<file path="config.mk">
export PLATFORM = asap7
export DESIGN_NAME = alu_arbiter
export DESIGN_NICKNAME = d
export VERILOG_FILES = /design/src/rtl/miniRISC_pkg.sv /design/src/rtl/alu_arbiter_rr_arb2.sv /design/src/rtl/alu_arbiter.sv
export SDC_FILE = /design/constraint.sdc
export NUM_CORES = 1
export LEC_CHECK = 0
export CAP_MARGIN = 15
export CORE_MARGIN = 1
export CORE_UTILIZATION = 54
export CORNER = BC
export CTS_CLUSTER_DIAMETER = 50
export CTS_CLUSTER_SIZE = 8
export DETAILED_ROUTE_END_ITERATION = 6
export DONT_BUFFER_PORTS = 1
export GPL_TIMING_DRIVEN = 0
export PLACE_DENSITY = 0.77
export SLEW_MARGIN = 20
export SYNTH_ARGS = -nofsm -noshare
export SYNTH_HDL_FRONTEND = slang
export SYNTH_SLANG_ARGS = --single-unit
</file>
<file path="constraint.sdc">
# times in ps, capacitances in fF
create_clock -name clk -period 180 [get_ports clk]
set_input_delay 36 -clock clk [delete_from_list [all_inputs] [get_ports clk]]
set_output_delay 36 -clock clk [all_outputs]
set_load 10 [all_outputs]
</file>
<file path="src/rtl/miniRISC_pkg.sv">
// Shared KGP-miniRISC definitions: arbiter state codes, ALU control codes and
// the default datapath widths used by the ALU-facing blocks.
package miniRISC_pkg;

    localparam int DEF_DATA_W  = 32;
    localparam int DEF_SHAMT_W = 5;
    localparam int DEF_OP_W    = 4;

    localparam logic [1:0] ST_IDLE = 2'd0;
    localparam logic [1:0] ST_EXEC = 2'd1;
    localparam logic [1:0] ST_RESP = 2'd2;

    localparam logic [3:0] ALU_ADD = 4'd0;
    localparam logic [3:0] ALU_SUB = 4'd1;
    localparam logic [3:0] ALU_AND = 4'd2;
    localparam logic [3:0] ALU_OR  = 4'd3;
    localparam logic [3:0] ALU_XOR = 4'd4;
    localparam logic [3:0] ALU_SLL = 4'd5;
    localparam logic [3:0] ALU_SRL = 4'd6;
    localparam logic [3:0] ALU_SRA = 4'd7;

endpackage

</file>
<file path="src/rtl/alu_arbiter_rr_arb2.sv">
// Two-way round-robin grant: a lone requester always wins, and under
// contention the requester that did not win last time is chosen.
module rr_arb2 (
    input  logic [1:0] valid_i,
    input  logic       last_grant_i,
    output logic [1:0] grant_o
);

    always_comb begin
        grant_o = 2'b00;
        case (valid_i)
            2'b01:   grant_o = 2'b01;
            2'b10:   grant_o = 2'b10;
            2'b11:   grant_o = last_grant_i ? 2'b01 : 2'b10;
            default: grant_o = 2'b00;
        endcase
    end

endmodule

</file>
<file path="src/rtl/alu_arbiter.sv">
// Shares one combinational ALU between the execute stage (requester 0) and the
// branch/address unit (requester 1), returning results on per-owner channels.
module alu_arbiter
    import miniRISC_pkg::*;
#(
    parameter int DATA_W  = DEF_DATA_W,
    parameter int SHAMT_W = DEF_SHAMT_W,
    parameter int OP_W    = DEF_OP_W
) (
    input  logic               clk,
    input  logic               rst_n,
    input  logic               r0_valid,
    output logic               r0_ready,
    input  logic [OP_W-1:0]    r0_op,
    input  logic [DATA_W-1:0]  r0_a,
    input  logic [DATA_W-1:0]  r0_b,
    input  logic [SHAMT_W-1:0] r0_shamt,
    input  logic               r1_valid,
    output logic               r1_ready,
    input  logic [OP_W-1:0]    r1_op,
    input  logic [DATA_W-1:0]  r1_a,
    input  logic [DATA_W-1:0]  r1_b,
    input  logic [SHAMT_W-1:0] r1_shamt,
    output logic               rsp0_valid,
    input  logic               rsp0_ready,
    output logic               rsp1_valid,
    input  logic               rsp1_ready,
    output logic [DATA_W-1:0]  rsp_result,
    output logic               rsp_negative,
    output logic               rsp_zero,
    output logic               rsp_carry,
    output logic               busy,
    output logic [DATA_W-1:0]  alu_input1,
    output logic [DATA_W-1:0]  alu_input2,
    output logic [SHAMT_W-1:0] alu_shamt,
    output logic [OP_W-1:0]    alu_control_signal,
    input  logic [DATA_W-1:0]  alu_out,
    input  logic               alu_negative,
    input  logic               alu_zero,
    input  logic               alu_carry
);

    logic [1:0]         state_q, state_d;
    logic               owner_q;
    logic               lastGrant_q;
    logic [OP_W-1:0]    op_q;
    logic [DATA_W-1:0]  a_q, b_q;
    logic [SHAMT_W-1:0] shamt_q;
    logic [DATA_W-1:0]  result_q;
    logic               negative_q, zero_q, carry_q;

    logic [1:0] reqValid, grant, reqReady;
    logic       accept, respDone;

    assign reqValid = {r1_valid, r0_valid};

    rr_arb2 u_arb (
        .valid_i      (reqValid),
        .last_grant_i (lastGrant_q),
        .grant_o      (grant)
    );

    // Ready is gated by rst_n so no request appears accepted while held in reset.
    assign reqReady = (state_q == ST_IDLE && rst_n) ? grant : 2'b00;
    assign accept   = |(reqValid & reqReady);
    assign respDone = owner_q ? rsp1_ready : rsp0_ready;

    always_comb begin
        state_d = state_q;
        case (state_q)
            ST_IDLE: if (accept) state_d = ST_EXEC;
            ST_EXEC: state_d = ST_RESP;
            ST_RESP: if (respDone) state_d = ST_IDLE;
            default: state_d = ST_IDLE;
        endcase
    end

    always_ff @(posedge clk or negedge rst_n) begin
        if (!rst_n) begin
            state_q <= ST_IDLE;
        end else begin
            state_q <= state_d;
        end
    end

    // Reset leaves lastGrant at 1 so requester 0 wins the first contention.
    always_ff @(posedge clk or negedge rst_n) begin
        if (!rst_n) begin
            op_q        <= '0;
            a_q         <= '0;
            b_q         <= '0;
            shamt_q     <= '0;
            owner_q     <= 1'b0;
            lastGrant_q <= 1'b1;
        end else if (accept) begin
            op_q        <= grant[1] ? r1_op    : r0_op;
            a_q         <= grant[1] ? r1_a     : r0_a;
            b_q         <= grant[1] ? r1_b     : r0_b;
            shamt_q     <= grant[1] ? r1_shamt : r0_shamt;
            owner_q     <= grant[1];
            lastGrant_q <= grant[1];
        end
    end

    always_ff @(posedge clk or negedge rst_n) begin
        if (!rst_n) begin
            result_q   <= '0;
            negative_q <= 1'b0;
            zero_q     <= 1'b0;
            carry_q    <= 1'b0;
        end else if (state_q == ST_EXEC) begin
            result_q   <= alu_out;
            negative_q <= alu_negative;
            zero_q     <= alu_zero;
            carry_q    <= alu_carry;
        end
    end

    assign r0_ready           = reqReady[0];
    assign r1_ready           = reqReady[1];
    assign rsp0_valid         = (state_q == ST_RESP) && !owner_q;
    assign rsp1_valid         = (state_q == ST_RESP) && owner_q;
    assign rsp_result         = result_q;
    assign rsp_negative       = negative_q;
    assign rsp_zero           = zero_q;
    assign rsp_carry          = carry_q;
    assign busy               = (state_q != ST_IDLE);
    assign alu_input1         = a_q;
    assign alu_input2         = b_q;
    assign alu_shamt          = shamt_q;
    assign alu_control_signal = op_q;

endmodule
</file>
==> results of run 1 <==
## kinds of logic (layout without fill, tap and decap cells)
kind of cell / after synthesis / in the layout / share of synthesized area (%)
DFF: 112 / 112 / 41.37
other: 1 / 112 / 0.04262
and+or+nand+nor: 47 / 47 / 4.063
AOI/OAI and AO/OA: 334 / 334 / 42.05
buffers and inverters: 197 / 295 / 12.47
## stage by stage
stage / setup WS [ps] / hold WS [ps] / TNS [ps] / std cells
floorplan: -1.184 / 10.21 / -1.767 / 802
CTS: -45.19 / 1.035 / -1869 / 979
finish: -25.87 / 3.422 / -1343 / 1000
global route: -31.45 / 0.1641 / -1694 / 1000
global placement: -10.47 / 25.61 / -44.41 / 902
detailed placement: -11.17 / 27.00 / -47.16 / 902
## power groups by stage
stage / clock network (uW) / logic (uW) / registers, uW
floorplan: 0 / 3690 / 1800
global placement: 0 / 3920 / 1820
detailed placement: 0 / 3960 / 1820
CTS: 532 / 4240 / 1790
global route: 560 / 4470 / 1810
finish: 529 / 4370 / 1790
## routing by layer
layer  global-route usage (%)  up-vias  share of wire, %
M7                          0        -                 0
M6                          0        2                 0
M5                      6.775        4               9.8
M4                      6.424      230                17
M3                      25.21      831                45
M2                      26.64     4304                29
M1                          -     2766                 -
## state kept, by name (all words and copies together), names as in the netlist
register	cells
alu_input1	32
alu_input2	32
rsp_result	32
alu_shamt	5
alu_control_signal	4
state_q	2
lastGrant_q	1
owner_q	1
rsp_carry	1
rsp_negative	1
rsp_zero	1
## critical path, stage by stage (launching register included)
cell	delay [ps]
DFFASRHQNx1	50
AND3x4	28
BUFx3	14
BUFx6f	13
NAND2x2	14
BUFx12f	17
BUFx6f	16
BUFx12f	12
OA31x2	21
## cells in the final DEF, fill, tap and decap left out
cell and count:
OA211x2 146, INVx1 112, DFFASRHQNx1 112, TIEHIx1 112, AO21x1 111, BUFx2 105, OA31x2 73, AND3x1 35
BUFx3 21, BUFx6f 19, BUFx12f 19, BUFx4 9, AND3x4 4, NAND2x2 3, NAND2x1 2, AOI21x1 2
CKINVDCx6p67 2, CKINVDCx5p33 2, OA21x2 1, AND2x4 1, INVx3 1, OR2x2 1, INVx2 1, AND2x2 1
OAI21x1 1, INVx4 1, INVx5 1, CKINVDCx8 1, BUFx8 1
## worst paths after layout
kind	start	endpoint	slack, ps	depth (start not counted)
setup / recovery	state_q[0]	alu_control_signal[1]	-26	8
hold / removal	alu_out[5]	rsp_result[5]	3	3
setup reg to reg	state_q[0]	alu_control_signal[1]	-26	8
hold reg to reg	owner_q	owner_q	60	2
max in group asynchronous	rst_n	lastGrant_q	62	3
min in group asynchronous	rst_n	rsp_result[8]	8	3
## synthesized netlist by cell type (2+ instances only)
master / instances
BUFx2: 71
AO21x1: 111
OA31x2: 73
NAND2x1: 4
DFFASRHQNx1: 112
AOI21x1: 2
OA211x2: 146
BUFx6f: 3
INVx1: 113
AND2x2: 2
BUFx12f: 8
AND3x1: 39
## layout make-up
class	instances	area, sq um
plain buffers	81	8.646
flip-flops and latches	112	42.46
tie cells	112	4.899
inverters	114	5.030
multi-input cells	381	47.97
repair buffers	84	8.777
clock inverters	7	1.852
clock buffers	9	0.9185
fillers	879	61.70
well taps	100	2.916
## what timing repair did
action,CTS,global route
endpoints found under the setup margin,64,86
hold buffers,39,6
cloned,8,4
hold endpoints to repair,148,10
setup buffers,14,15
pin swaps,4,6
==> summary.txt, run 1 <==
Clocking
  • Clock transition at path regs: 27 ps
  • Clk Latency, worst-skew pair: 52 ps
  • Clock sinks: 112
  • Inserted Clock Buffers: 9
  • # H-tree levels: 3
  • CTS tree: done
  • CTS root buf: BUFx4
  • Worst-case clock buffer depth: 2

Power and ir drop
  • Overall Power: 6686 uW
  • Comb power frac: 65.3%
  • Switching pwr: 3389 uW
  • Maximum vdd drop: 0.01276 V
  • Leak: 0.05804 uW
  • Int Power: 3297 uW
  • Pwr per Cell Area: 54160 mW/mm^2
  • Sw Share: 50.69%
  • Clock power share: 7.9%
  • Flop pwr share: 26.8%

Detailed routing
  • DR iter-0 viols: 234
  • Wire length on M3: 1.263 mm
  • Routed len/inst: 2.826 microns
  • Wl on M2: 816 microns
  • Vias per cell: 8.137
  • DRC viols: 0
  • Post-Route WL: 2.826 mm
  • Final ANT Viol Nets: 0
  • First-pass iteration count of the detailed router: 4
  • Vias: 8137
  • DR WL M4: 468 microns

Worst setup path
  • Worst EP arrival: 245 ps
  • Critical Path End Type: register
  • CP startpoint kind: register
  • CP Class: reg2reg
  • Critical Path Fanout Max: 8
  • Worst Path Required: 219 ps

Flow run
  • Max Cap Violations: 0

Timing
  • Slew Limit Fails: 0
  • # setup viols final: 78
  • Period minus WS final: 205.9 ps
  • Worst Clk Skew: 4.124 ps
  • RSZ-0062 raised after global routing: true
  • Period utilization: 114.4%
  • Final Hold Fails: 0
  • F_max: 4857 MHz
  • Max transition margin: 31.26%
  • Final WS setup: -25.87 ps
  • Slew @ Worst Pin: 220.0 ps

Logic synthesis
  • Area contributors post-synth: DFFASRHQNx1 41%, OA211x2 17%, OA31x2 16%, AO21x1 9.5%, BUFx2 5.0%
  • Predominant post-synthesis flop cell: DFFASRHQNx1
  • Mapped Area: 102.6 sq um
  • Mapped Avg Cell Area: 0.1485 sq um
  • Ys Warns: 1
  • Cells after Synth: 691
  • Library cells used by synthesis: 19
  • Synthesized flop and latch total: 112
  • Fraction of the yosys area taken by sequential cells: 41.37%
  • Ys async rst share: 100.0%
  • Yosys top cell by area: DFFASRHQNx1
  • Top-area cell type share of the netlist area: 41.37%

Hold path
  • Worst min path class: in2reg

Global routing
  • Vias in the first global route: 7469
  • GRT overflow: 0
  • First-pass GRT wire length: 4.076 mm
  • Gr usage total: 13.11%
  • Largest net degree at the start of global routing: 113

Layout
  • Share of layout cells above drive strength 1: 45.89%
  • Area Growth Syn to Fin: 20.30%
  • Ant. Diodes: 0
  • Finished Cell Area: 123.5 sq um
  • Util after Layout: 66.68%
  • Post-layout nets: 1082

Placed design
  • IO buf count: 0
  • Placed Area: 110.5 sq um
  • RePlAce Congestion: 0.5991
  • Dpl hpwl: 2.064 mm

Run status
  • Status: complete, but fails checks
  • Failing checks: setup timing

Die
  • Initial Util: 55.43%
  • Num rows: 50
  • # IOs: 300
  • Die area: 249.2 sq um
  • Die width: 15.79 microns
  • Core Area: 185.2 sq um
  • Die Y-Extent: 15.79 microns
No activity file was read; power rests on OpenSTA's default activity.
==> run 2: changes to the inputs <==
--- a/config.mk
+++ b/config.mk
@@ -15,7 +15,6 @@
 export DONT_BUFFER_PORTS = 1
 export GPL_TIMING_DRIVEN = 0
 export PLACE_DENSITY = 0.77
-export SLEW_MARGIN = 20
 export SYNTH_ARGS = -nofsm -noshare
 export SYNTH_HDL_FRONTEND = slang
 export SYNTH_SLANG_ARGS = --single-unit
==> constraint.sdc (replaced) <==
# times in ps, capacitances in fF
create_clock -name clk -period 250 [get_ports clk]
set_input_delay 50 -clock clk [delete_from_list [all_inputs] [get_ports clk]]
set_output_delay 50 -clock clk [all_outputs]
set_load 10 [all_outputs]
==> summary.txt, run 2 (synthesis results as in run 1) <==
Run status
  • Status: complete, but fails checks
  • Failing checks: hold timing

Detailed routing
  • DR WL M4: 416 microns (-11%)
  • Wl on M2: 774 microns (-5.1%)
  • Vias per cell: 8.195 (+0.71%)
  • First-pass iteration count of the detailed router: 5 (+1)
  • Wire length on M3: 1.145 mm (-9.3%)
  • DR iter-0 viols: 235 (+0.43%)
  • Routed len/inst: 2.841 microns (+0.54%)
  • DRC viols: 0 (unchanged)
  • Vias: 7531 (-7.4%)
  • Final ANT Viol Nets: 0 (unchanged)
  • Post-Route WL: 2.611 mm (-7.6%)

Layout
  • Ant. Diodes: 0 (unchanged)
  • Util after Layout: 61.18% (-5.5 points)
  • Area occupied by multi-input gates: 47.59 sq um (-0.79%)
  • Post-layout nets: 1001 (-7.5%)
  • Most frequent cells in the layout: 146 x OA211x2, 113 x INVx1, 112 x DFFASRHQNx1, 112 x TIEHIx1, 111 x AO21x1
  • FF/Latch Area: 42.46 sq um (unchanged)
  • Area Growth Syn to Fin: 10.38%
  • Commonest non-fill, non-tap cell in the layout: OA211x2
  • Fillers: 907 (+3.2%)
  • Share of layout cells above drive strength 1: 40.17% (-5.7 points)

Placed design
  • IO buf count: 0 (unchanged)
  • RePlAce Congestion: 0.6101 (+1.8%)
  • Dpl hpwl: 2.042 mm (-1.1%)

Clocking
  • Clock sinks: 112 (unchanged)
  • Clk Latency, worst-skew pair: 51 ps (about the same)
  • # H-tree levels: 3 (unchanged)
  • CTS root buf: BUFx4
  • Postcts setup bufs: 0 (-14)
  • CTS tree: done
  • Clock transition at path regs: 25 ps (-2 ps)
  • Inserted Clock Buffers: 9 (unchanged)
  • Worst-case clock buffer depth: 2 (unchanged)

Timing
  • Final Hold Fails: 3 (+3)
  • # setup viols final: 0 (-100%)
  • Slew @ Worst Pin: 245.4 ps (+25.38 ps)
  • Period minus WS final: 241.2 ps
  • Max transition margin: 23.33% (-7.9 points)
  • RSZ-0062 raised after global routing: false
  • Slew Limit Fails: 0 (unchanged)
  • Worst Clk Skew: 4.120 ps (-0.003920 ps)
  • Min Hold Slack: -0.3167 ps (-3.739 ps)
  • Period utilization: 96.47%
  • Setup TNS: 0 ps (+1343 ps)
  • F_max: 4146 MHz

Worst setup path
  • Worst EP arrival: 191 ps (-54 ps)
  • CP startpoint kind: register
  • Worst Path Required: 200 ps (-19 ps)
  • CP Class: reg2out
  • Critical Path Fanout Max: 17 (+9)
  • Critical Path End Type: output port

Die
  • Die area: 249.2 sq um (unchanged)
  • # IOs: 300 (unchanged)
  • Initial Util: 55.43% (unchanged)
  • Num rows: 50 (unchanged)
  • Core Area: 185.2 sq um (unchanged)
  • Die Y-Extent: 15.79 microns (unchanged)
  • Die width: 15.79 microns (unchanged)

Global routing
  • GRT overflow: 0 (unchanged)
  • Largest net degree at the start of global routing: 113 (unchanged)
  • Vias in the first global route: 7021 (-6.0%)
  • First-pass GRT wire length: 3.826 mm (-6.1%)
  • Gr usage total: 12.29% (-0.81 points)

Hold path
  • Worst min path class: in2async

Flow run
  • Max Cap Violations: 0 (unchanged)

Power and ir drop
  • Maximum vdd drop: 0.009494 V (-26%)
  • Leak: 0.04858 uW (-16%)
  • Pwr per Cell Area: 40110 mW/mm^2 (-26%)
==> run 2: cell count changes in the layout (fill, tap and decap cells not counted), sizes merged <==
| cell | before | now |
|---|---|---|
| CKINVDC | 5 | 3 |
| INV | 116 | 117 |
| BUF | 174 | 94 |
==> run 2: per-stage QoR <==
step	cell area, sq um	std cells	setup WS, ps	power, uW	hold slack (ps)
after detailed placement	110.4	902	24.80	4156	37.47
final	113.3	919	8.815	4544	-0.3167
after CTS	113.1	918	1.882	4543	0.9720
after floorplan	107.5	802	40.46	3953	24.21
after global routing	113.3	919	2.115	4654	0.8683
after global placement	110.4	902	19.95	4125	40.76
==> run 2: power breakdown <==
part           switching, uW  internal [uW]  leakage [uW]
clock                    249            137       0.00145
combinational           2000            874        0.0338
sequential               108           1180        0.0133
total                   2350           2190        0.0486
==> run 2: what timing repair did <==
action,in CTS,in global routing
setup endpoints to repair,2,3
hold buffers,1,1
cloned,0,0
endpoints found under the hold margin,112,1
==> run 2: cell type report <==
type	count	area share (%)
plain buffers	82	6.821
clock buffers	10	1.017
clock inverters	6	1.145
inverters	114	4.414
multi-input cells	381	42.01
flip-flops and latches	112	37.48
well taps	100	2.574
tie cells	112	4.324
repair buffers	2	0.2188
==> run 2: final timing paths <==
path / cells past startpoint / endpoint / start / slack (ps)
max reg2reg: 7 / alu_input2[20] / state_q[0] / 48
min in group clk: 2 / rsp_result[3] / alu_out[3] / 4
max in group asynchronous: 1 / alu_input1[21] / rst_n / 167
max: 4 / r0_ready / state_q[0] / 9
min: 1 / alu_input1[6] / rst_n / -0.3
min reg2reg: 2 / owner_q / owner_q / 58
==> run 2: routing by layer <==
layer	global-route usage [%]	up-vias	part of all wire, %
M1	-	2604	-
M2	25.60	3995	30
M3	22.72	702	44
M4	6.026	228	16
M5	6.907	2	10
M6	0	0	0
M7	0	-	0
==> run 2: critical path, stage by stage (launching register included) <==
cell and delay [ps]:
DFFASRHQNx1 46, BUFx6f 17, AND3x1 20, BUFx6f 21, AND3x4 30
==> run 3: changes to the inputs <==
--- a/config.mk
+++ b/config.mk
@@ -7,14 +7,16 @@
 export LEC_CHECK = 0
 export CAP_MARGIN = 15
 export CORE_MARGIN = 1
-export CORE_UTILIZATION = 54
+export CORE_UTILIZATION = 27
 export CORNER = BC
 export CTS_CLUSTER_DIAMETER = 50
 export CTS_CLUSTER_SIZE = 8
 export DETAILED_ROUTE_END_ITERATION = 6
 export DONT_BUFFER_PORTS = 1
 export GPL_TIMING_DRIVEN = 0
-export PLACE_DENSITY = 0.77
+export PLACE_DENSITY = 0.48
+export RECOVER_POWER = 100
+export SKIP_LAST_GASP = 1
 export SYNTH_ARGS = -nofsm -noshare
 export SYNTH_HDL_FRONTEND = slang
 export SYNTH_SLANG_ARGS = --single-unit
==> summary.txt, run 3 (synthesis results as in run 1) <==
Die
  • Die area: 462.1 sq um (+85%)
  • # IOs: 300 (unchanged)
  • Initial Util: 27.54% (-28 points)
  • Num rows: 71 (+42%)
  • Die width: 21.50 microns (+36%)
  • Core Area: 372.7 sq um (+100%)
  • Die Y-Extent: 21.50 microns (+36%)

Hold path
  • Worst min path class: in2reg
  • Hold path depth: 3

Detailed routing
  • Vias: 7869 (+4.5%)
  • Vias per cell: 7.861 (-4.1%)
  • Final ANT Viol Nets: 0 (unchanged)
  • First-pass iteration count of the detailed router: 4 (-1)
  • DR iter-0 viols: 189 (-20%)
  • Routed len/inst: 3.281 microns (+15%)
  • Post-Route WL: 3.284 mm (+26%)
  • DRC viols: 0 (unchanged)

Worst setup path
  • Worst EP arrival: 190 ps (about the same)
  • CP Class: reg2out
  • CP startpoint kind: register
  • Buf/Inv on CP: 2 (unchanged)
  • Path depth of the worst reg2reg path: 8 (+1)
  • FF-to-FF setup slack: 12 ps (-36 ps)
  • Critical Path Fanout Max: 10 (-7)
  • Critical Path End Type: output port
  • Worst path slowest cell: DFFASRHQNx1
  • Largest delay share family, worst path: flip-flops
  • Instance count on the critical path: 3 (-1)
  • Worst Path Required: 200 ps (about the same)
  • CP cell instances: BUFx2, INVx1, AND3x2
  • Largest stage delay, worst path: 50 ps (+4 ps)

Placed design
  • Worst slack at placement: 9.076 ps (-15.73 ps)
  • IO buf count: 0 (unchanged)
  • Dpl hpwl: 2.403 mm (+18%)
  • RePlAce Congestion: 0.5558 (-8.9%)

Timing
  • Setup TNS: 0 ps (unchanged)
  • Max transition margin: -48.65% (-72 points)
  • F_max: 4163 MHz (+0.41%)
  • # setup viols final: 0 (unchanged)
  • RSZ-0062 raised after global routing: false
  • Slew Limit Fails: 113 (+113)
  • Final Hold Fails: 0 (-3)
  • Slew @ Worst Pin: 475.7 ps (+230.3 ps)
  • Period minus WS final: 240.2 ps (-0.9782 ps)
  • Final WS setup: 9.793 ps (+0.9782 ps)
  • Period utilization: 96.08% (-0.39 points)
  • Worst Clk Skew: 2.717 ps (-1.404 ps)

Global routing
  • Largest net degree at the start of global routing: 113 (unchanged)
  • First-pass GRT wire length: 4.519 mm (+18%)
  • Gr usage total: 8.299% (-4.0 points)
  • Vias in the first global route: 7092 (+1.0%)
  • GRT overflow: 0 (unchanged)

Run status
  • Failing checks: capacitance limit, slew limit
  • Status: complete, but fails checks

Clocking
  • # H-tree levels: 3 (unchanged)
  • Clk Latency, worst-skew pair: 53 ps (+2 ps)
  • Clock sinks: 112 (unchanged)
  • Clock transition at path regs: 27 ps (about the same)
  • CTS tree: done
  • Inserted Clock Buffers: 9 (unchanged)
  • CTS root buf: BUFx4
  • Worst-case clock buffer depth: 2 (unchanged)

Power and ir drop
  • Maximum vdd drop: 0.007670 V (-19%)
  • Leak: 0.04863 uW (about the same)
  • Pwr per Cell Area: 39150 mW/mm^2 (-2.4%)

Layout
  • Ant. Diodes: 0 (unchanged)
  • Most frequent cells in the layout: 146 x OA211x2, 114 x INVx1, 114 x BUFx2
  • Area Growth Syn to Fin: 13.16%
  • Post-layout nets: 1041 (+4.0%)
  • Share of layout cells above drive strength 1: 42.72% (+2.6 points)
  • Commonest non-fill, non-tap cell in the layout: OA211x2

Flow run
  • Max Cap Violations: 1 (+1)
==> run 3: cell count changes in the layout (fill, tap and decap cells not counted), sizes merged <==
cell,delta
BUF,+40
CKINVDC,-1
INV,+1
==> run 3: layout make-up <==
class,count,area [sq um]
fill,1731,256.5
multi-input combinational,381,47.53
sequential,112,42.46
buffer,82,6.969
inverter,114,4.986
tie,112,4.899
tap,142,4.141
timing repair buffer,42,3.106
clock inverter,6,1.050
clock buffer,10,0.9914
==> run 3: layer usage <==
layer  global-route usage, %  routed length (microns)  up-vias
M6                         0                        0        0
M2                     17.27                     1166     4414
M5                     4.328                      271        2
M7                         0                        0        -
M3                     14.69                     1374      569
M1                         -                        -     2684
M4                     5.028                      472      200
==> run 3: tightest hold or removal path, cell delays in order <==
cell and delay [ps]:
BUFx2 11, AND3x1 11, AO21x1 12
==> run 3: metrics by stage <==
step | total power (uW) | hold slack (ps) | utilization (%) | instances | area (sq um)
global placement | 4185 | 41.12 | 29.95 | 944 | 111.6
detailed placement | 4190 | 41.07 | 29.95 | 944 | 111.6
global route | 4693 | 6.882 | 31.16 | 1001 | 116.1
CTS | 4599 | 7.045 | 31.30 | 996 | 116.7
finish | 4547 | 12.37 | 31.16 | 1001 | 116.1
floorplan | 3953 | 24.21 | - | 802 | 107.5
==> run 3: power breakdown <==
part	switching (uW)	total, uW	internal (uW)	leakage, uW
clock network	262	375	114	0.00123
registers	103	1290	1180	0.0133
logic	2010	2880	871	0.0341
==> run 3: final timing paths <==
check / from / to
max in group asynchronous: rst_n / lastGrant_q
worst min-delay path: alu_out[28] / rsp_result[28]
worst min register to register: owner_q / owner_q
min in group asynchronous: rst_n / alu_input1[17]
worst max-delay path: state_q[1] / rsp0_valid
worst max register to register: state_q[0] / alu_input1[24]
==> run 3: repair_timing <==
item	4_1_cts	5_1_grt
endpoints found under the setup margin	5	3
setup buffers	0	5
hold buffers	37	0
pin swaps	0	2
endpoints found under the hold margin	148	0
